Note: the PDK is modified. The flow below ran on ASAP7 with modified .lib files, in which the cells' delays, pin capacitances and power were randomly rescaled. The results are therefore not those of the original ASAP7. The other PDK files (.lef, .gds, wire RC) are unchanged.

$ cat config.mk
export PLATFORM = asap7
export DESIGN_NAME = mem_port_arbiter
export DESIGN_NICKNAME = d
export VERILOG_FILES = /design/src/rtl/mem_port_arbiter.sv
export SDC_FILE = /design/constraint.sdc
export NUM_CORES = 1
export LEC_CHECK = 0
export ABC_AREA = 1
export BUFFER_PORTS_ARGS = -buffer_cell BUFx2_ASAP7_75t_R
export CAP_MARGIN = 40
export CELL_PAD_IN_SITES_DETAIL_PLACEMENT = 1
export CELL_PAD_IN_SITES_GLOBAL_PLACEMENT = 1
export CORE_MARGIN = 1
export CORE_UTILIZATION = 24
export CORNER = WC
export CTS_CLUSTER_DIAMETER = 10
export DETAILED_ROUTE_END_ITERATION = 12
export GPL_ROUTABILITY_DRIVEN = 0
export PLACE_DENSITY = 0.6
export SLEW_MARGIN = 20
export SYNTH_ARGS = -nofsm -noshare
export SYNTH_HDL_FRONTEND = slang
export SYNTH_SLANG_ARGS = --single-unit
export WC_NLDM_LIB_FILES = /design/modified/asap7sc7p5t_AO_RVT_SS_nldm_211120.lib /design/modified/asap7sc7p5t_INVBUF_RVT_SS_nldm_220122.lib /design/modified/asap7sc7p5t_OA_RVT_SS_nldm_211120.lib /design/modified/asap7sc7p5t_SIMPLE_RVT_SS_nldm_211120.lib /design/modified/asap7sc7p5t_SEQ_RVT_SS_nldm_220123.lib
$ cat constraint.sdc
# times in ps, capacitances in fF
create_clock -name clk_i -period 250 [get_ports clk_i]
set_input_delay 0 -clock clk_i [delete_from_list [all_inputs] [get_ports clk_i]]
set_output_delay 0 -clock clk_i [all_outputs]
set_load 0.5 [all_outputs]
$ cat src/rtl/mem_port_arbiter.sv
// Shared instruction/data memory port arbiter: serialises MEM-stage and IF-stage
// accesses over one req/ack RAM port and stalls the pipeline until both complete.
`timescale 1ns/1ps
module mem_port_arbiter #(
  parameter int unsigned CNT_W = 16
) (
  input  logic             clk_i,
  input  logic             rst_i,
  input  logic             if_req_i,
  input  logic [31:0]      if_addr_i,
  input  logic             mem_rd_i,
  input  logic             mem_wr_i,
  input  logic [31:0]      mem_addr_i,
  input  logic [31:0]      mem_wdata_i,
  output logic             ram_req_o,
  output logic             ram_we_o,
  output logic [31:0]      ram_addr_o,
  output logic [31:0]      ram_wdata_o,
  input  logic [31:0]      ram_rdata_i,
  input  logic             ram_ack_i,
  output logic [31:0]      if_inst_o,
  output logic [31:0]      mem_rdata_o,
  output logic             stall_o,
  output logic [CNT_W-1:0] stall_cnt_o
);

  typedef enum logic [1:0] {
    GNT_NONE = 2'd0,
    GNT_DATA = 2'd1,
    GNT_INST = 2'd2
  } gnt_e;

  gnt_e             gnt_q;
  gnt_e             gnt_cur;
  logic             d_done_q;
  logic             i_done_q;
  logic [31:0]      data_hold_q;
  logic [31:0]      inst_hold_q;
  logic [CNT_W-1:0] stall_cnt_q;

  logic dreq;
  logic ireq;
  logic d_pend;
  logic i_pend;
  logic ack_d;
  logic ack_i;
  logic d_ok;
  logic i_ok;
  logic stall;

  // Requests are masked by reset so every combinational output is quiet while rst_i is low.
  always_comb begin
    dreq    = rst_i & (mem_rd_i | mem_wr_i);
    ireq    = rst_i & if_req_i;
    d_pend  = dreq & ~d_done_q;
    i_pend  = ireq & ~i_done_q;

    gnt_cur = gnt_q;
    if (!rst_i) begin
      gnt_cur = GNT_NONE;
    end else if (gnt_q == GNT_NONE) begin
      if (d_pend) begin
        gnt_cur = GNT_DATA;
      end else if (i_pend) begin
        gnt_cur = GNT_INST;
      end
    end

    ack_d = ram_ack_i & (gnt_cur == GNT_DATA);
    ack_i = ram_ack_i & (gnt_cur == GNT_INST);
    d_ok  = ~dreq | d_done_q | ack_d;
    i_ok  = ~ireq | i_done_q | ack_i;
    stall = ~(d_ok & i_ok);
  end

  always_comb begin
    ram_req_o   = (gnt_cur != GNT_NONE);
    ram_we_o    = (gnt_cur == GNT_DATA) & mem_wr_i;
    ram_addr_o  = '0;
    ram_wdata_o = '0;
    case (gnt_cur)
      GNT_DATA: begin
        ram_addr_o  = mem_addr_i;
        ram_wdata_o = mem_wdata_i;
      end
      GNT_INST: ram_addr_o = if_addr_i;
      default: ;
    endcase

    mem_rdata_o = (ack_d & ~mem_wr_i) ? ram_rdata_i : data_hold_q;
    if_inst_o   = ack_i ? ram_rdata_i : inst_hold_q;
    stall_o     = stall;
    stall_cnt_o = stall_cnt_q;
  end

  // Done flags set on ack are overridden by the advance clear when that same edge releases the stall.
  always_ff @(posedge clk_i or negedge rst_i) begin
    if (!rst_i) begin
      gnt_q       <= GNT_NONE;
      d_done_q    <= 1'b0;
      i_done_q    <= 1'b0;
      data_hold_q <= '0;
      inst_hold_q <= '0;
      stall_cnt_q <= '0;
    end else begin
      if (ram_ack_i && gnt_cur != GNT_NONE) begin
        gnt_q <= GNT_NONE;
      end else begin
        gnt_q <= gnt_cur;
      end

      if (ack_d) begin
        d_done_q <= 1'b1;
        if (!mem_wr_i) begin
          data_hold_q <= ram_rdata_i;
        end
      end
      if (ack_i) begin
        i_done_q    <= 1'b1;
        inst_hold_q <= ram_rdata_i;
      end

      if (!stall) begin
        d_done_q <= 1'b0;
        i_done_q <= 1'b0;
      end

      if (stall && stall_cnt_q != '1) begin
        stall_cnt_q <= stall_cnt_q + CNT_W'(1);
      end
    end
  end

  a_req_stable: assert property (
    @(posedge clk_i) disable iff (!rst_i)
    (ram_req_o && !ram_ack_i) |=> (ram_req_o && ram_we_o == $past(ram_we_o)
                                   && ram_addr_o == $past(ram_addr_o))
  );

endmodule

$ cat asap7_excerpts/config.mk
# From asap7/config.mk (excerpt)
# The design's config.mk overrides what is set with ?=.
export DONT_USE_CELLS          = *x1p*_ASAP7* *xp*_ASAP7*
export DONT_USE_CELLS          += SDF* ICG*
export IO_PLACER_H             ?= M4
export IO_PLACER_V             ?= M5
export MIN_ROUTING_LAYER       ?= M2
export MIN_CLK_ROUTING_LAYER   ?= M4
export MAX_ROUTING_LAYER       ?= M7
$ cat asap7_excerpts/tech.lef
# From asap7/lef/asap7_tech_1x_201209.lef (excerpt)
LAYER M1
  TYPE ROUTING ;
  DIRECTION VERTICAL ;
  PITCH 0.036 ;
  WIDTH 0.018 ;
END M1
LAYER M2
  TYPE ROUTING ;
  DIRECTION HORIZONTAL ;
  WIDTH 0.018 ;
  PITCH 0.045 0.036 ;
END M2
LAYER M3
  TYPE ROUTING ;
  DIRECTION VERTICAL ;
  PITCH 0.036 ;
  WIDTH 0.018 ;
END M3
LAYER M4
  TYPE ROUTING ;
  DIRECTION HORIZONTAL ;
  PITCH 0.048 ;
  WIDTH 0.024 ;
END M4
LAYER M5
  TYPE ROUTING ;
  DIRECTION VERTICAL ;
  PITCH 0.048 ;
  WIDTH 0.024 ;
END M5
LAYER M6
  TYPE ROUTING ;
  DIRECTION HORIZONTAL ;
  PITCH 0.064 ;
  WIDTH 0.032 ;
END M6
LAYER M7
  TYPE ROUTING ;
  DIRECTION VERTICAL ;
  PITCH 0.064 ;
  WIDTH 0.032 ;
  TYPE ROUTING ;
  DIRECTION VERTICAL ;
END M7
# From asap7/lef/asap7sc7p5t_28_R_1x_220121a.lef (excerpt)
SITE asap7sc7p5t
  CLASS CORE ;
  SIZE 0.054 BY 0.270 ;
END asap7sc7p5t
$ cat asap7_excerpts/setRC.tcl
# From asap7/setRC.tcl (excerpt)
# Resistance in kohm and capacitance in fF, per um of wire. Final timing uses extracted values instead.
set_layer_rc -layer M2 -resistance 4.62311E-02 -capacitance 1.84542E-01
set_layer_rc -layer M3 -resistance 3.63251E-02 -capacitance 1.53955E-01
set_layer_rc -layer M4 -resistance 2.03083E-02 -capacitance 1.89434E-01
set_layer_rc -layer M5 -resistance 1.93005E-02 -capacitance 1.71593E-01
set_layer_rc -layer M6 -resistance 1.18619E-02 -capacitance 1.76146E-01
set_layer_rc -layer M7 -resistance 1.25311E-02 -capacitance 1.47030E-01
set_wire_rc -signal -resistance 3.23151E-02 -capacitance 1.73323E-01
set_wire_rc -clock -resistance 5.13971E-02 -capacitance 1.44549E-01
$ cat asap7_excerpts/modified/cells.lib
/* modified .lib: these are not the original PDK's values */
/* An excerpt, not the whole library; the values are the modified ones that the flow read. Cells:
   for some kinds of gate, the type with the most total area after synthesis (run 1). Some cells of
   the worst setup path after layout (run 1) are included. Delay tables are given for some arcs of
   that path, cut to the rows and columns near its slews and loads. Where several tables fit an
   arc's edges, the slowest sets its delay; tables that set no delay on this path are left out.
   Further tables are examples, with their first few index points only. All files have the units and
   conditions of the first. Other cells, attributes and tables are omitted. */
/* /design/modified/asap7sc7p5t_AO_RVT_SS_nldm_211120.lib (modified) */
library (asap7sc7p5t_AO_RVT_SS_nldm_211120) {
  delay_model : table_lookup;
  capacitive_load_unit (1,ff);
  leakage_power_unit : "1pW";
  time_unit : "1ps";
  voltage_unit : "1V";
  nom_voltage : 0.63;
  lu_table_template (delay_template_7x7_x1) {
    variable_1 : input_net_transition;
    variable_2 : total_output_net_capacitance;
  }
  power_lut_template (power_template_7x7_x1) {
    variable_1 : input_transition_time;
    variable_2 : total_output_net_capacitance;
  }
  cell (AO21x1_ASAP7_75t_R) {
    area : 0.08748;
    pin (Y) {
      direction : output;
      function : "(A1 * A2) + (B)";
      timing () {
        related_pin : "B";
        timing_sense : positive_unate;
        timing_type : combinational;
        when : "(!A1 * A2)";
        cell_fall (delay_template_7x7_x1) {
          index_1 ("10, 20");
          index_2 ("0.72, 1.44, 2.88");
          values ( \
            "22.1384, 25.2811, 30.676", \
            "23.7325, 26.883, 32.278" \
          );
        }
      }
    }
    pin (A1) {
      direction : input;
      capacitance : 0.524796;
      rise_capacitance : 0.524796;
      fall_capacitance : 0.517201;
    }
    pin (A2) {
      direction : input;
      capacitance : 0.538817;
      rise_capacitance : 0.538574;
      fall_capacitance : 0.538817;
    }
    pin (B) {
      direction : input;
      capacitance : 0.539724;
      rise_capacitance : 0.535848;
      fall_capacitance : 0.539724;
    }
  }
  cell (AO32x1_ASAP7_75t_R) {
    area : 0.11664;
    leakage_power () {
      value : 689.144;
    }
    pin (Y) {
      direction : output;
      function : "(A1 * A2 * A3) + (B1 * B2)";
      internal_power () {
        related_pin : "B2";
        when : "(!A1 * !A2 * !A3 * B1)";
        rise_power (power_template_7x7_x1) {
          index_1 ("5, 10");
          index_2 ("0.72, 1.44, 2.88");
          values ( \
            "0.0697862, 0.0719395, 0.0740726", \
            "0.0685967, 0.0708396, 0.0729904" \
          );
        }
      }
    }
    pin (A1) {
      direction : input;
      capacitance : 0.476318;
      rise_capacitance : 0.473388;
      fall_capacitance : 0.476318;
    }
    pin (A2) {
      direction : input;
      capacitance : 0.390511;
      rise_capacitance : 0.390511;
      fall_capacitance : 0.387775;
    }
    pin (A3) {
      direction : input;
      capacitance : 0.439777;
      rise_capacitance : 0.439777;
      fall_capacitance : 0.435881;
    }
    pin (B1) {
      direction : input;
      capacitance : 0.4237;
      rise_capacitance : 0.4237;
      fall_capacitance : 0.42346;
    }
    pin (B2) {
      direction : input;
      capacitance : 0.380556;
      rise_capacitance : 0.380556;
      fall_capacitance : 0.376282;
    }
  }
}
/* /design/modified/asap7sc7p5t_INVBUF_RVT_SS_nldm_220122.lib (modified) */
library (asap7sc7p5t_INVBUF_RVT_SS_nldm_211120) {
  lu_table_template (delay_template_7x7_x1) {
    variable_1 : input_net_transition;
    variable_2 : total_output_net_capacitance;
  }
  cell (BUFx2_ASAP7_75t_R) {
    area : 0.0729;
    leakage_power () {
      value : 1244.69;
    }
    pin (Y) {
      direction : output;
      function : "A";
      timing () {
        related_pin : "A";
        timing_sense : positive_unate;
        timing_type : combinational;
        cell_fall (delay_template_7x7_x1) {
          index_1 ("10, 20");
          index_2 ("1.44, 2.88");
          values ( \
            "23.1803, 26.8398", \
            "26.0371, 29.7095" \
          );
        }
      }
    }
    pin (A) {
      direction : input;
      capacitance : 0.562215;
      rise_capacitance : 0.562215;
      fall_capacitance : 0.562076;
    }
  }
  cell (INVx1_ASAP7_75t_R) {
    area : 0.04374;
    leakage_power () {
      value : 254.577;
    }
    pin (Y) {
      direction : output;
      function : "!A";
      timing () {
        related_pin : "A";
        timing_sense : negative_unate;
        timing_type : combinational;
        cell_fall (delay_template_7x7_x1) {
          index_1 ("20, 40");
          index_2 ("0.72, 1.44");
          values ( \
            "10.1242, 13.12", \
            "13.6518, 17.8855" \
          );
        }
      }
    }
    pin (A) {
      direction : input;
      capacitance : 0.555615;
      rise_capacitance : 0.555615;
      fall_capacitance : 0.554988;
    }
  }
}
/* /design/modified/asap7sc7p5t_OA_RVT_SS_nldm_211120.lib (modified) */
library (asap7sc7p5t_OA_RVT_SS_nldm_211120) {
  lu_table_template (delay_template_7x7_x1) {
    variable_1 : input_net_transition;
    variable_2 : total_output_net_capacitance;
  }
  cell (OA21x2_ASAP7_75t_R) {
    area : 0.10206;
    leakage_power () {
      value : 1597.24;
    }
    pin (Y) {
      direction : output;
      function : "(A1 * B) + (A2 * B)";
    }
    pin (A1) {
      direction : input;
      capacitance : 0.523265;
      rise_capacitance : 0.518498;
      fall_capacitance : 0.523265;
    }
    pin (A2) {
      direction : input;
      capacitance : 0.553782;
      rise_capacitance : 0.553782;
      fall_capacitance : 0.552988;
    }
    pin (B) {
      direction : input;
      capacitance : 0.54224;
      rise_capacitance : 0.54224;
      fall_capacitance : 0.536058;
    }
  }
  cell (OAI21x1_ASAP7_75t_R) {
    area : 0.11664;
    pin (Y) {
      direction : output;
      function : "(!A1 * !A2) + (!B)";
      timing () {
        related_pin : "B";
        timing_sense : negative_unate;
        timing_type : combinational;
        when : "(!A1 * A2)";
        cell_rise (delay_template_7x7_x1) {
          index_1 ("10, 20, 40");
          index_2 ("1.44, 2.88, 5.76");
          values ( \
            "7.71547, 10.7095, 16.5353", \
            "9.98107, 12.9635, 18.8109", \
            "13.3165, 17.2995, 23.4297" \
          );
        }
      }
    }
    pin (A1) {
      direction : input;
      capacitance : 1.0488;
      rise_capacitance : 1.0488;
      fall_capacitance : 1.03885;
    }
    pin (A2) {
      direction : input;
      capacitance : 0.891854;
      rise_capacitance : 0.891854;
      fall_capacitance : 0.889949;
    }
    pin (B) {
      direction : input;
      capacitance : 1.19091;
      rise_capacitance : 1.18997;
      fall_capacitance : 1.19091;
    }
  }
}
/* /design/modified/asap7sc7p5t_SIMPLE_RVT_SS_nldm_211120.lib (modified) */
library (asap7sc7p5t_SIMPLE_RVT_SS_nldm_211120) {
  lu_table_template (delay_template_7x7_x1) {
    variable_1 : input_net_transition;
    variable_2 : total_output_net_capacitance;
  }
  power_lut_template (power_template_7x7_x1) {
    variable_1 : input_transition_time;
    variable_2 : total_output_net_capacitance;
  }
  cell (AND2x2_ASAP7_75t_R) {
    area : 0.08748;
    leakage_power () {
      value : 1648.68;
    }
    pin (Y) {
      direction : output;
      function : "(A * B)";
      timing () {
        related_pin : "A";
        timing_sense : positive_unate;
        timing_type : combinational;
        cell_rise (delay_template_7x7_x1) {
          index_1 ("5, 10, 20");
          index_2 ("1.44, 2.88, 5.76");
          values ( \
            "24.3652, 29.2507, 37.8555", \
            "25.593, 30.4761, 39.0869", \
            "27.8486, 32.7165, 41.3246" \
          );
        }
      }
    }
    pin (A) {
      direction : input;
      capacitance : 0.420646;
      rise_capacitance : 0.420646;
      fall_capacitance : 0.410925;
    }
    pin (B) {
      direction : input;
      capacitance : 0.460965;
      rise_capacitance : 0.460495;
      fall_capacitance : 0.460965;
    }
  }
  cell (NAND2x1_ASAP7_75t_R) {
    area : 0.08748;
    leakage_power () {
      value : 560.945;
    }
    pin (Y) {
      direction : output;
      function : "(!A) + (!B)";
      timing () {
        related_pin : "A";
        timing_sense : negative_unate;
        timing_type : combinational;
        cell_rise (delay_template_7x7_x1) {
          index_1 ("10, 20, 40");
          index_2 ("2.88, 5.76");
          values ( \
            "17.6661, 28.2136", \
            "19.6832, 30.2868", \
            "24.0069, 34.4011" \
          );
        }
      }
      internal_power () {
        related_pin : "B";
        rise_power (power_template_7x7_x1) {
          index_1 ("5, 10, 20");
          index_2 ("0.72, 1.44, 2.88");
          values ( \
            "0.0805137, 0.083032, 0.084864", \
            "0.077207, 0.0803603, 0.0825443", \
            "0.0746392, 0.0763402, 0.0795241" \
          );
        }
      }
    }
    pin (A) {
      direction : input;
      capacitance : 0.850907;
      rise_capacitance : 0.850907;
      fall_capacitance : 0.821026;
    }
    pin (B) {
      direction : input;
      capacitance : 0.850488;
      rise_capacitance : 0.850404;
      fall_capacitance : 0.850488;
    }
  }
  cell (NOR2x1_ASAP7_75t_R) {
    area : 0.08748;
    leakage_power () {
      value : 1000.87;
    }
    pin (Y) {
      direction : output;
      function : "(!A * !B)";
      timing () {
        related_pin : "B";
        timing_sense : negative_unate;
        timing_type : combinational;
        cell_fall (delay_template_7x7_x1) {
          index_1 ("10, 20, 40");
          index_2 ("0.72, 1.44");
          values ( \
            "8.30235, 10.9155", \
            "10.8215, 13.4967", \
            "14.4184, 18.0612" \
          );
        }
      }
    }
    pin (A) {
      direction : input;
      capacitance : 0.808576;
      rise_capacitance : 0.785259;
      fall_capacitance : 0.808576;
    }
    pin (B) {
      direction : input;
      capacitance : 0.821862;
      rise_capacitance : 0.821862;
      fall_capacitance : 0.820381;
    }
  }
  cell (OR2x2_ASAP7_75t_R) {
    area : 0.08748;
    leakage_power () {
      value : 1387.4;
    }
    pin (Y) {
      direction : output;
      function : "(A) + (B)";
      timing () {
        related_pin : "A";
        timing_sense : positive_unate;
        timing_type : combinational;
        cell_rise (delay_template_7x7_x1) {
          index_1 ("5, 10");
          index_2 ("1.44, 2.88, 5.76");
          values ( \
            "23.5892, 28.3874, 37.0719", \
            "25.292, 30.0857, 38.7975" \
          );
        }
      }
    }
    pin (A) {
      direction : input;
      capacitance : 0.482495;
      rise_capacitance : 0.473936;
      fall_capacitance : 0.482495;
    }
    pin (B) {
      direction : input;
      capacitance : 0.496557;
      rise_capacitance : 0.496557;
      fall_capacitance : 0.495531;
    }
  }
  cell (TIEHIx1_ASAP7_75t_R) {
    area : 0.04374;
    leakage_power () {
      value : 0.733538;
    }
    pin (H) {
      direction : output;
      function : "1";
    }
  }
  cell (XOR2x2_ASAP7_75t_R) {
    area : 0.16038;
    leakage_power () {
      value : 1316.61;
    }
    pin (Y) {
      direction : output;
      function : "(A * !B) + (!A * B)";
      timing () {
        related_pin : "A";
        timing_sense : positive_unate;
        timing_type : combinational;
        when : "!B";
        cell_rise (delay_template_7x7_x1) {
          index_1 ("5, 10, 20");
          index_2 ("1.44, 2.88, 5.76");
          values ( \
            "22.6776, 26.8692, 34.0913", \
            "23.6776, 27.8602, 35.0772", \
            "25.4001, 29.5826, 36.788" \
          );
        }
      }
    }
    pin (A) {
      direction : input;
      capacitance : 0.787947;
      rise_capacitance : 0.728662;
      fall_capacitance : 0.787947;
    }
    pin (B) {
      direction : input;
      capacitance : 0.838075;
      rise_capacitance : 0.838075;
      fall_capacitance : 0.830631;
    }
  }
}
/* /design/modified/asap7sc7p5t_SEQ_RVT_SS_nldm_220123.lib (modified) */
library (asap7sc7p5t_SEQ_RVT_SS_nldm_220123) {
  lu_table_template (delay_template_7x7) {
    variable_1 : input_net_transition;
    variable_2 : total_output_net_capacitance;
  }
  power_lut_template (passive_power_template_7x1) {
    variable_1 : input_transition_time;
  }
  cell (DFFASRHQNx1_ASAP7_75t_R) {
    area : 0.37908;
    leakage_power () {
      value : 2923.2;
    }
    pin (QN) {
      direction : output;
      function : "IQN";
      timing () {
        related_pin : "CLK";
        timing_sense : non_unate;
        timing_type : rising_edge;
        cell_fall (delay_template_7x7) {
          index_1 ("20, 40");
          index_2 ("1.44, 2.88");
          values ( \
            "54.2809, 62.3768", \
            "58.2164, 66.3178" \
          );
        }
      }
    }
    pin (CLK) {
      direction : input;
      capacitance : 0.520778;
      rise_capacitance : 0.520778;
      fall_capacitance : 0.520075;
      internal_power () {
        when : "(!D * !RESETN * !SETN * !QN)";
        rise_power (passive_power_template_7x1) {
          index_1 ("5, 10, 20");
          values ( \
            "0.171937, 0.170664, 0.168647" \
          );
        }
      }
    }
    pin (D) {
      direction : input;
      capacitance : 0.633373;
      rise_capacitance : 0.633373;
      fall_capacitance : 0.626032;
    }
    pin (RESETN) {
      direction : input;
      capacitance : 0.84483;
      rise_capacitance : 0.84483;
      fall_capacitance : 0.841279;
    }
    pin (SETN) {
      direction : input;
      capacitance : 1.23169;
      rise_capacitance : 1.23169;
      fall_capacitance : 1.23108;
    }
    ff (IQN,IQNN) {
      clear : "!SETN";
      clocked_on : "CLK";
      next_state : "!D";
      preset : "!RESETN";
    }
  }
}
Results with the modified .lib:
* The excerpt's cells in the synthesized netlist (run 1) *
cells by type
  cell              count  total area (um^2)
  DFFASRHQNx1       84     31.843
  NAND2x1           110    9.623
  AO32x1            32     3.732
  BUFx2             48     3.499
  NOR2x1            40     3.499
  OA21x2            32     3.266
  AO21x1            34     2.974
  INVx1             56     2.449
  XOR2x2            9      1.443
  OAI21x1           7      0.816
  AND2x2            2      0.175
  OR2x2             1      0.087
  TIEHIx1           1      0.044
  other types (13)  52     7.698
  all cells         508    71.150

* Worst setup path after layout (run 1), arc by arc *
Loads are pin plus wire capacitance. Wire resistance can move a delay away from a plain table lookup.

launch
  path type = register to output
  launch clock arrival = 76.0 ps

arc by arc
  cell         timing arc  edge in and out  wire delay to the input (ps)  slew at the input (ps)  output load (fF)  arc delay (ps)
  DFFASRHQNx1  CLK->QN     rise->fall       0.0                           35.1                    1.84              59.4
  OAI21x1      B->Y        fall->rise       0.2                           28.4                    2.08              12.9
  INVx1        A->Y        rise->fall       0.1                           25.9                    0.98              12.3
  NAND2x1      A->Y        fall->rise       0.1                           12.6                    2.98              18.5
  NAND3x2      A->Y        rise->fall       0.2                           30.4                    2.46              11.0
  NOR2x2       B->Y        fall->rise       0.2                           13.2                    1.69              10.9
  NAND2x2      A->Y        rise->fall       0.1                           13.8                    6.78              13.7
  INVx6        A->Y        fall->rise       0.7                           23.5                    14.52             19.4
  BUFx12f      A->Y        rise->rise       2.7                           33.4                    9.18              25.6
  NOR2x1       B->Y        rise->fall       1.3                           16.1                    0.90              10.4
  AO21x1       B->Y        fall->fall       0.1                           12.5                    1.66              26.4
  BUFx2        A->Y        fall->fall       0.2                           16.8                    0.65              23.1

end of the path
  arrival = 325.5 ps
  data required time = 250.0 ps
  slack = -75.5 ps

Results with the modified .lib:
==> results of run 1 <==
[how the worst max path moves through the flow]
stage | to | depth (start not counted) | slack, ps | startpoint
finish | if_inst_o[12] | 11 | -75 | d_done_q$_DFFE_PN0P_
global route | if_inst_o[16] | 11 | -95 | d_done_q$_DFFE_PN0P_
CTS | mem_rdata_o[24] | 8 | -75 | gnt_q[1]$_DFF_PN0_
detailed placement | if_inst_o[6] | 11 | -2 | d_done_q$_DFFE_PN0P_
global placement | stall_cnt_o[4]$_DFFE_PN0P_ | 9 | 1 | d_done_q$_DFFE_PN0P_
floorplan | stall_cnt_o[11]$_DFFE_PN0P_ | 10 | -1 | gnt_q[0]$_DFF_PN0_
[cells in the mapped netlist]
| master | number | area [sq um] |
|---|---|---|
| NAND2x1 | 110 | 9.623 |
| DFFASRHQNx1 | 84 | 31.84 |
| INVx1 | 56 | 2.449 |
| BUFx2 | 48 | 3.499 |
| NOR2x1 | 40 | 3.499 |
| AO21x1 | 34 | 2.974 |
| AO32x1 | 32 | 3.732 |
| OA21x2 | 32 | 3.266 |
| NAND3x1 | 17 | 2.726 |
| XOR2x2 | 9 | 1.443 |
| OAI21x1 | 7 | 0.8165 |
| BUFx3 | 6 | 0.5249 |
| BUFx6f | 6 | 0.8748 |
| AOI21x1 | 4 | 0.4666 |
| INVx2 | 4 | 0.2333 |
| NAND3x2 | 4 | 1.166 |
| NAND2x2 | 3 | 0.4374 |
| AND2x2 | 2 | 0.1750 |
| NOR2x2 | 2 | 0.2916 |
| NOR3x1 | 2 | 0.3208 |
| AOI211x1 | 1 | 0.1750 |
| BUFx4f | 1 | 0.1166 |
| INVx3 | 1 | 0.07290 |
| NOR3x2 | 1 | 0.2916 |
| OR2x2 | 1 | 0.08748 |
| TIEHIx1 | 1 | 0.04374 |
[tightest hold or removal path, stage by stage]
cell and delay [ps]:
BUFx2 15, BUFx2 19, NAND3x1 10, INVx1 13, AOI21x1 19, OAI21x1 13
OAI21x1 6
[routing by layer]
layer / vias to the layer above / routed length (um)
M1: 2529 / -
M2: 3655 / 923
M3: 437 / 1152
M4: 105 / 307
M5: 0 / 107
M6: 0 / 0
M7: - / 0
[sequential cells by signal (all words and copies together) (netlist names)]
signal / flops
d_done_q: 1
inst_hold_q: 32
data_hold_q: 32
gnt_q: 2
stall_cnt_o: 16
i_done_q: 1
[logic make-up (layout without fill, tap and decap cells)]
logic type                Yosys count  count (layout)  share of synthesized area (%)
and+or+nand+nor                   182             183                          26.17
buffers and inverters             122             550                          10.92
AOI/OAI and AO/OA                 110             110                          16.07
DFF                                84              84                          44.75
xor gates and xnor gates            9               9                          2.029
other                               1              84                        0.06148
[cell type report]
cell class | instances | area share, %
clock buffers | 10 | 0.8629
clock inverters | 6 | 1.009
inverters | 61 | 2.747
multi-input cells | 302 | 28.35
flip-flops and latches | 84 | 26.54
well taps | 126 | 3.063
tie cells | 84 | 3.063
repair buffers | 472 | 34.29
repair inverters | 1 | 0.07292
[timing repair]
| action | CTS | global route |
|---|---|---|
| endpoints found under the hold margin | 130 | 0 |
| setup buffers | 15 | 23 |
| resized for setup | 139 | 121 |
| cloned | 8 | 9 |
| endpoints found under the setup margin | 154 | 162 |
| pin swaps | 18 | 39 |
| hold buffers | 105 | 0 |
[metrics by stage]
| stage | power [mW] | hold WS [ps] |
|---|---|---|
| floorplan | 0.5596 | -16.10 |
| global placement | 0.7203 | 32.40 |
| detailed placement | 0.7222 | 32.26 |
| CTS | 0.9737 | 1.417 |
| global route | 1.067 | 2.289 |
| finish | 1.018 | 3.477 |
[power groups by stage]
stage               logic (mW)  clock network (mW)  registers [mW]
floorplan                0.207                   0           0.353
global placement         0.365                   0           0.355
detailed placement       0.368                   0           0.355
CTS                      0.429               0.196           0.348
global route             0.506               0.206           0.355
finish                   0.476               0.190           0.351
==> run metrics, run 1 <==
Sw Pwr 0.4018 mW; hold_sp if_req_i; drt wl/cell 2.173 um; Seq pwr share 34.5%; number of global-route vias before repair 6471; CTS tree built; commonest cells after routing, fill and taps aside BUFx2, BUFx3, DFFASRHQNx1, TIEHIx1, NAND2x1; WP data arrival 325 ps; #FFs+latches synth 84; DP Area 97.76 sq um; clock share of power 18.7%; critical path type flop to output port; Cell Int Power 0.6149 mW; P per Cell Area 8482 nW/um^2; clock-pin transition on the worst setup and hold timing paths 36 ps; HPWL Detailed 1639 um; Starting Density 24.36%; Leak Pwr 897.8 nW; worst-margin pin slew 150.6 ps; Clk Latency, worst-skew pair 77 ps; # IOs 281; Max VDD drop 0.004450 V; final setup fails 167; status finished with violations; clk buf depth 2; Hold WC Path Type input port to flop; root buffer cell BUFx4; Max Fclk 3073 MHz; fillcell total 1900; slew margin rel. 52.94%; Core Area 292.1 sq um; Placed Cells 973; RSZ-0062 raised after global routing yes; Buffers & Inverters on Critical Path 4; GRT Total Usage 7.584%; layout cell share with drive strength beyond 1 60.49%; placement-stage worst setup slack -1.719 ps; Crit path largest cell delay 59 ps; Fin Setup TNS -8920 ps; Rows 63; Worst Hold Depth 7; library cells used by synthesis 26; cell depth of the worst flop-to-flop path 12; full die area 369.3 sq um; Sink Count 84; Buffers on Ports 280; Syn Area/Cell 0.1401 sq um; CP Cell Sequence OAI21x1 > INVx1 > NAND2x1 > NAND3x2 > NOR2x2 > NAND2x2 > INVx6 > BUFx12f > NOR2x1 > AO21x1 > BUFx2; CP Max Fanout 9; via count 6726; first-pass GRT wire length 3497 um; via/cell ratio 5.869; Switching Share 39.48%; Max-Cap Viols 0; Layout Utilization 41.07%; crit path time final 325.5 ps; 1st-iter DRT viols 119; GR Util M2 16.10%; busiest grt layer M2; Die Wd 19.22 um; final worst setup slack -75.47 ps; Reg-to-Reg Start d_done_q$_DFFE_PN0P_; Tcrit/Tclk final 130.2%; Die Ht 19.22 um; WL final 2490 um; fin nets 1149; GRT overflow 0; Reg2Reg Capture Point stall_cnt_o[3]$_DFFE_PN0P_; most common cell after layout, fill and taps aside BUFx2; critical path launch point type flop; antenna fix cells 0; Mapped Cells 508; drt pass-1 iters 4; remaining antenna violation count after routing 0; M3 Usage GRT 14.77%; CTS H-tree lvls 3; Worst R2R Setup Slack -50 ps; final-report hold violation count 0; CTS buffer count 9; largest net degree at the start of global routing 51; sequential share of the synthesized area 44.75%; Hold Path End stall_cnt_o[11]$_DFFE_PN0P_; area grow syn2layout 68.61%; CP Data Required Time 250 ps; CP endpoint kind output port; Reg area 31.84 sq um; drc violations 0; Non-Filler Instances 1146; failing checks setup timing; Gate power share 46.8%; Post-Syn Area 71.15 sq um; YS warnings 1; Crit-path slowest cell DFFASRHQNx1; CP delay by family, top buffers and inverters; GR Util M4 3.844%; multi-input combinational cell area 34.02 sq um; clock skew 5.526 ps; Max Slew Vio Count 0; Final Instance Area 120.0 sq um
No activity file was read; power rests on OpenSTA's default activity.
==> inputs of run 2 (changes only) <==
BUFFER_PORTS_ARGS = not set   (was -buffer_cell BUFx2_ASAP7_75t_R)
CORE_MARGIN = 0.5   (was 1)
DONT_BUFFER_PORTS = 1   (was not set)
PLACE_DENSITY = 0.48   (was 0.6)
Results with the modified .lib:
==> run 2 against run 1 <==
Compared with the run above:
- the flow still finishes with violations (setup timing)
- clock skew increased by 1.9 ps
- power fell by 19%
- global-route usage is 0.53 points lower
- sequential power about the same
- worst hold slack better by 4.7 ps
- combinational power is 39% lower
- register-to-register slack better by 28 ps
- critical path depth shrank 5
- first-iteration DRC count down 5.9%
- critical path type unchanged
==> run metrics, run 2 (same netlist as run 1, synthesis figures left out) <==
CP endpoint kind output port; final setup fails 149 (-11%); P per Cell Area 8739 nW/um^2 (+3.0%); Max Slew Vio Count 0 (unchanged); clock-pin transition on the worst setup and hold timing paths 36 ps (about the same); Die Ht 18.22 um (-5.2%); crit path time final 299.0 ps (-26.46 ps); Max Fclk 3344 MHz (+8.8%); critical path launch point type flop; final worst setup slack -49.01 ps (+26.46 ps); Core Area 292.1 sq um (unchanged); RSZ-0062 raised after global routing yes; GRT overflow 0 (unchanged); drc violations 0 (unchanged); most common cell after layout, fill and taps aside BUFx2; HPWL Detailed 1283 um (-22%); clock skew 7.405 ps (+1.879 ps); Non-Filler Instances 875 (-24%); DR WL M3 987 um (-14%); largest net degree at the start of global routing 85 (+67%); status finished with violations; full die area 331.9 sq um (-10%); CP Max Fanout 16 (+7); first-pass GRT wire length 2894 um (-17%); via/cell ratio 6.343 (+8.1%); WL M4 239 um (-22%); GRT Total Usage 7.051% (-0.53 points); Seq pwr share 42.6% (+8.1 points); Fin Setup TNS -5447 ps (+3473 ps); clk buf depth 2 (unchanged); Max VDD drop 0.002930 V (-34%); commonest cells after routing, fill and taps aside BUFx2, NAND2x1, DFFASRHQNx1, TIEHIx1, INVx1; worst-margin pin slew 160.7 ps (+10.07 ps); 1st-iter DRT viols 112 (-5.9%); drt pass-1 iters 3 (-1); Tcrit/Tclk final 119.6% (-11 points); remaining antenna violation count after routing 0 (unchanged); Gate power share 35.6% (-11 points); Buffers on Ports 0 (-100%); Leak Pwr 594.1 nW (-34%); number of global-route vias before repair 5525 (-15%); CTS H-tree lvls 3 (unchanged); CP Data Required Time 250 ps (about the same); WL final 2038 um (-18%); Placed Cells 690 (-29%); Hold WC Path Type input port to flop; # IOs 281 (unchanged); Cell Int Power 0.4835 mW (-21%); root buffer cell BUFx4; final-report hold violation count 0 (unchanged); Routed M2 length 678 um (-27%); fin nets 878 (-24%); Sw Pwr 0.3362 mW (-16%); Starting Density 24.36% (unchanged); fillcell total 1653 (-13%); slew margin rel. 49.79% (-3.1 points); clock share of power 21.8% (+3.1 points); failing checks setup timing; Switching Share 40.99% (+1.5 points); layout cell share with drive strength beyond 1 37.78% (-23 points); Sink Count 84 (unchanged); WP data arrival 299 ps (-26 ps); CTS tree built; Max-Cap Viols 0 (unchanged); antenna fix cells 0 (unchanged); drt wl/cell 2.329 um (+7.2%); Die Wd 18.22 um (-5.2%); area grow syn2layout 31.93%; via count 5550 (-17%); Clk Latency, worst-skew pair 78 ps (about the same); critical path type flop to output port; Rows 63 (unchanged); CTS buffer count 9 (unchanged)
[run 2: power by group through the flow]
stage,clock network [mW],logic [mW],registers (mW)
after floorplan,0,0.207,0.353
final,0.179,0.292,0.349
after detailed placement,0,0.237,0.356
after CTS,0.187,0.289,0.350
after global placement,0,0.234,0.355
after global routing,0.196,0.311,0.354
[run 2: stage by stage]
stage / util, % / instance area (sq um) / hold slack, ps / power (mW) / setup slack [ps]
2_1_floorplan: - / 74.78 / -16.10 / 0.5596 / -1.239
3_3_place_gp: 26.25 / 76.68 / -12.99 / 0.5890 / 9.688
3_5_place_dp: 26.25 / 76.68 / -14.14 / 0.5931 / 6.533
4_1_cts: 31.74 / 92.70 / -1.414 / 0.8261 / -51.31
5_1_grt: 32.14 / 93.87 / 2.371 / 0.8610 / -67.15
6_report: 32.14 / 93.87 / 8.193 / 0.8203 / -49.01
[run 2: layout make-up]
| cell class | instances | area [sq um] | area share, % |
|---|---|---|---|
| Tie cell | 84 | 3.674 | 3.914 |
| Tap cell | 126 | 3.674 | 3.914 |
| Clock inverter | 7 | 0.8019 | 0.8543 |
| Sequential cell | 84 | 31.84 | 33.92 |
| Multi-Input combinational cell | 302 | 31.90 | 33.99 |
| Timing Repair Buffer | 202 | 18.15 | 19.34 |
| Inverter | 61 | 2.901 | 3.091 |
| Clock buffer | 9 | 0.9185 | 0.9786 |
[run 2: final timing paths]
kind	startpoint	to	slack, ps	cells past startpoint
min in group asynchronous	rst_i	inst_hold_q[11]$_DFF_PN0_	15	3
setup reg to reg	d_done_q$_DFFE_PN0P_	stall_cnt_o[12]$_DFFE_PN0P_	-22	13
setup / recovery	d_done_q$_DFFE_PN0P_	ram_addr_o[29]	-49	6
max in group asynchronous	rst_i	inst_hold_q[24]$_DFF_PN0_	187	3
hold reg to reg	i_done_q$_DFFE_PN0P_	i_done_q$_DFFE_PN0P_	49	1
hold / removal	ram_ack_i	gnt_q[1]$_DFF_PN0_	8	5
[run 2: what timing repair did]
item                                   4_1_cts  5_1_grt
setup buffers                               11        0
setup endpoints to repair                  135      154
pin swaps                                   33        3
hold buffers                               145        2
endpoints found under the hold margin      168        8
gates cloned                                 7        5
[run 2: critical path: stages (launching register included)]
cell         delay [ps]
DFFASRHQNx1          61
OAI21x1              15
AOI211x1             24
BUFx5                41
BUFx6f               24
BUFx12f              23
AO32x1               32
[run 2: metal layers]
| layer | vias up | GRT usage, % |
|---|---|---|
| M5 | 2 | 2.441 |
| M1 | 1987 | - |
| M4 | 176 | 3.519 |
| M2 | 2966 | 13.37 |
| M6 | 0 | 0 |
| M7 | - | 0 |
| M3 | 419 | 15.08 |
==> inputs of run 3 (changes only) <==
BUFFER_PORTS_ARGS = -buffer_cell BUFx2_ASAP7_75t_R   (was not set)
CORE_UTILIZATION = 30   (was 24)
DONT_BUFFER_PORTS = not set   (was 1)
PLACE_DENSITY = 0.72   (was 0.48)
Results with the modified .lib:
==> run 3 against run 2 <==
Compared with the run above:
- the flow still finishes with violations (setup timing)
- register-to-register slack worse by 61 ps
- worst setup slack worse by 34 ps
- utilization is 23 points higher
- first-iteration DRC count is 15% lower
- power is 36% higher
- global-route usage is 2.4 points higher
- sequential share of layout area is 8.9 points lower
- sequential power is 4% higher
- die area is 19% lower
- count of clock-buffer cells in the layout stayed put
- fmax is 10% lower
==> run metrics, run 3 (same netlist as run 1, synthesis figures left out) <==
number of global-route vias before repair 6485 (+17%); drc violations 0 (unchanged); clock share of power 17.9% (-3.9 points); busiest grt layer M3; final setup fails 199 (+34%); Power Total 1.113 mW (+36%); critical path type flop to flop; CP endpoint kind flop; Max-Cap Viols 0 (unchanged); Cell Int Power 0.6651 mW (+38%); fin nets 1198 (+36%); Hold WS 0.3620 ps (-7.831 ps); placement-stage worst setup slack -4.940 ps (-11.47 ps); clock skew 5.491 ps (-1.914 ps); Gate power share 49.4% (+14 points); antenna fix cells 0 (unchanged); CTS tree built; fillcell total 1641 (-0.73%); Crit-path slowest cell DFFASRHQNx1; M3 Usage GRT 20.37% (+5.3 points); WP data arrival 392 ps (+93 ps); CP delay by family, top buffers and inverters; most common cell after layout, fill and taps aside BUFx2; Max Slew Vio Count 0 (unchanged); layout cell share with drive strength beyond 1 64.17% (+26 points); CTS H-tree lvls 3 (unchanged); largest net degree at the start of global routing 66 (-22%); Layout Utilization 54.98% (+23 points); commonest cells after routing, fill and taps aside BUFx2, BUFx3, DFFASRHQNx1, TIEHIx1, NAND2x1; GRT overflow 0 (unchanged); Final Instance Area 127.5 sq um (+36%); Tcrit/Tclk final 133.2% (+14 points); GRT Total Usage 9.443% (+2.4 points); clock-pin transition on the worst setup and hold timing paths 38 ps (+2 ps); Buffers & Inverters on Critical Path 7 (+4); Sw Pwr 0.4466 mW (+33%); final worst setup slack -83.02 ps (-34.02 ps); via/cell ratio 5.992 (-5.5%); remaining antenna violation count after routing 0 (unchanged); root buffer cell BUFx4; Seq pwr share 32.7% (-9.9 points); drt wl/cell 2.169 um (-6.9%); Switching Share 40.14% (-0.85 points); Hold WC Path Type input port to asynchronous set/reset pin; Buffers on Ports 280 (+280); GR Util M4 3.103% (-0.42 points); Placed Cells 954 (+38%); first-pass GRT wire length 3254 um (+12%); P per Cell Area 8728 nW/um^2 (-0.13%); CTS buffer count 9 (unchanged); Sink Count 84 (unchanged); final-report hold violation count 0 (unchanged); most used cell, CP BUFx12f; crit path time final 333.0 ps (+34.02 ps); drt pass-1 iters 3 (unchanged); Starting Density 30.68% (+6.3 points); 1st-iter DRT viols 95 (-15%); Die Ht 16.40 um (-10%); CP Cell Sequence OAI21x1 > AOI211x1 > BUFx3 > BUFx12f > AOI21x1 > INVx2 > NAND2x2 > BUFx12f > BUFx6f > BUFx6f > BUFx12f > NAND3x1 > NAND2x1; # IOs 281 (unchanged); area grow syn2layout 79.18%; slew margin rel. 40.06% (-9.7 points); Crit path largest cell delay 61 ps (about the same); Die Wd 16.40 um (-10%); CP Data Required Time 309 ps (+59 ps); worst-margin pin slew 191.8 ps (+31.13 ps); full die area 269.0 sq um (-19%); Non-Filler Instances 1181 (+35%); HPWL Detailed 1440 um (+12%); critical path launch point type flop; GR Util M2 19.33% (+6.0 points); WL final 2561 um (+26%); via count 7076 (+27%); CP Max Fanout 8 (-8); Clk Latency, worst-skew pair 77 ps (about the same); Max Fclk 3003 MHz (-10%); Leak Pwr 997.1 nW (+68%); clk buf depth 2 (unchanged); Max VDD drop 0.003328 V (+14%); Fin Setup TNS -10960 ps (-5513 ps); Core Area 231.9 sq um (-21%); Rows 56 (-11%); status finished with violations; DP Area 96.65 sq um (+26%); RSZ-0062 raised after global routing yes; failing checks setup timing
run 3: worst min-delay path: stages:
cell and delay [ps]:
BUFx3 20, BUFx2 28, BUFx2 22, BUFx2 31
run 3: path summary, 6_finish.rpt:
path | startpoint | end | slack (ps) | cells after the start
max in group asynchronous | rst_i | inst_hold_q[22]$_DFF_PN0_ | 173 | 3
min in group clk_i | if_req_i | stall_cnt_o[11]$_DFFE_PN0P_ | 3 | 7
hold reg to reg | i_done_q$_DFFE_PN0P_ | i_done_q$_DFFE_PN0P_ | 48 | 1
setup / recovery | d_done_q$_DFFE_PN0P_ | stall_cnt_o[13]$_DFFE_PN0P_ | -83 | 13
hold / removal | rst_i | stall_cnt_o[15]$_DFFE_PN0P_ | 0.4 | 4
setup reg to reg | d_done_q$_DFFE_PN0P_ | stall_cnt_o[13]$_DFFE_PN0P_ | -83 | 13
run 3: power by group through the flow:
stage                     logic (mW)  clock network, mW  registers, mW
final                          0.550              0.199          0.364
after CTS                      0.408              0.200          0.351
after floorplan                0.207                  0          0.353
after detailed placement       0.358                  0          0.355
after global routing           0.576              0.212          0.368
after global placement         0.355                  0          0.354
run 3: per-layer routing:
metal | vias up | wire, um | share of wire, %
M7 | - | 0 | 0
M2 | 3826 | 847 | 33
M6 | 0 | 0 | 0
M5 | 0 | 121 | 4.7
M4 | 146 | 251 | 9.8
M1 | 2624 | - | -
M3 | 480 | 1340 | 52
run 3: layout make-up:
class	instances	area (sq um)	area share, %
multi-input cells	303	36.17	28.37
repair inverters	1	0.08748	0.06862
tie cells	84	3.674	2.882
inverters	61	3.164	2.482
well taps	112	3.266	2.562
clock inverters	7	1.400	1.098
clock buffers	9	0.9185	0.7205
flip-flops and latches	84	31.84	24.98
repair buffers	520	46.96	36.84
run 3: repair_timing:
action	in CTS	in global routing
setup buffers	13	69
endpoints found under the hold margin	117	1
resized for setup	103	265
cloned	6	17
hold buffers	108	2
pin swaps	8	31
endpoints found under the setup margin	153	198
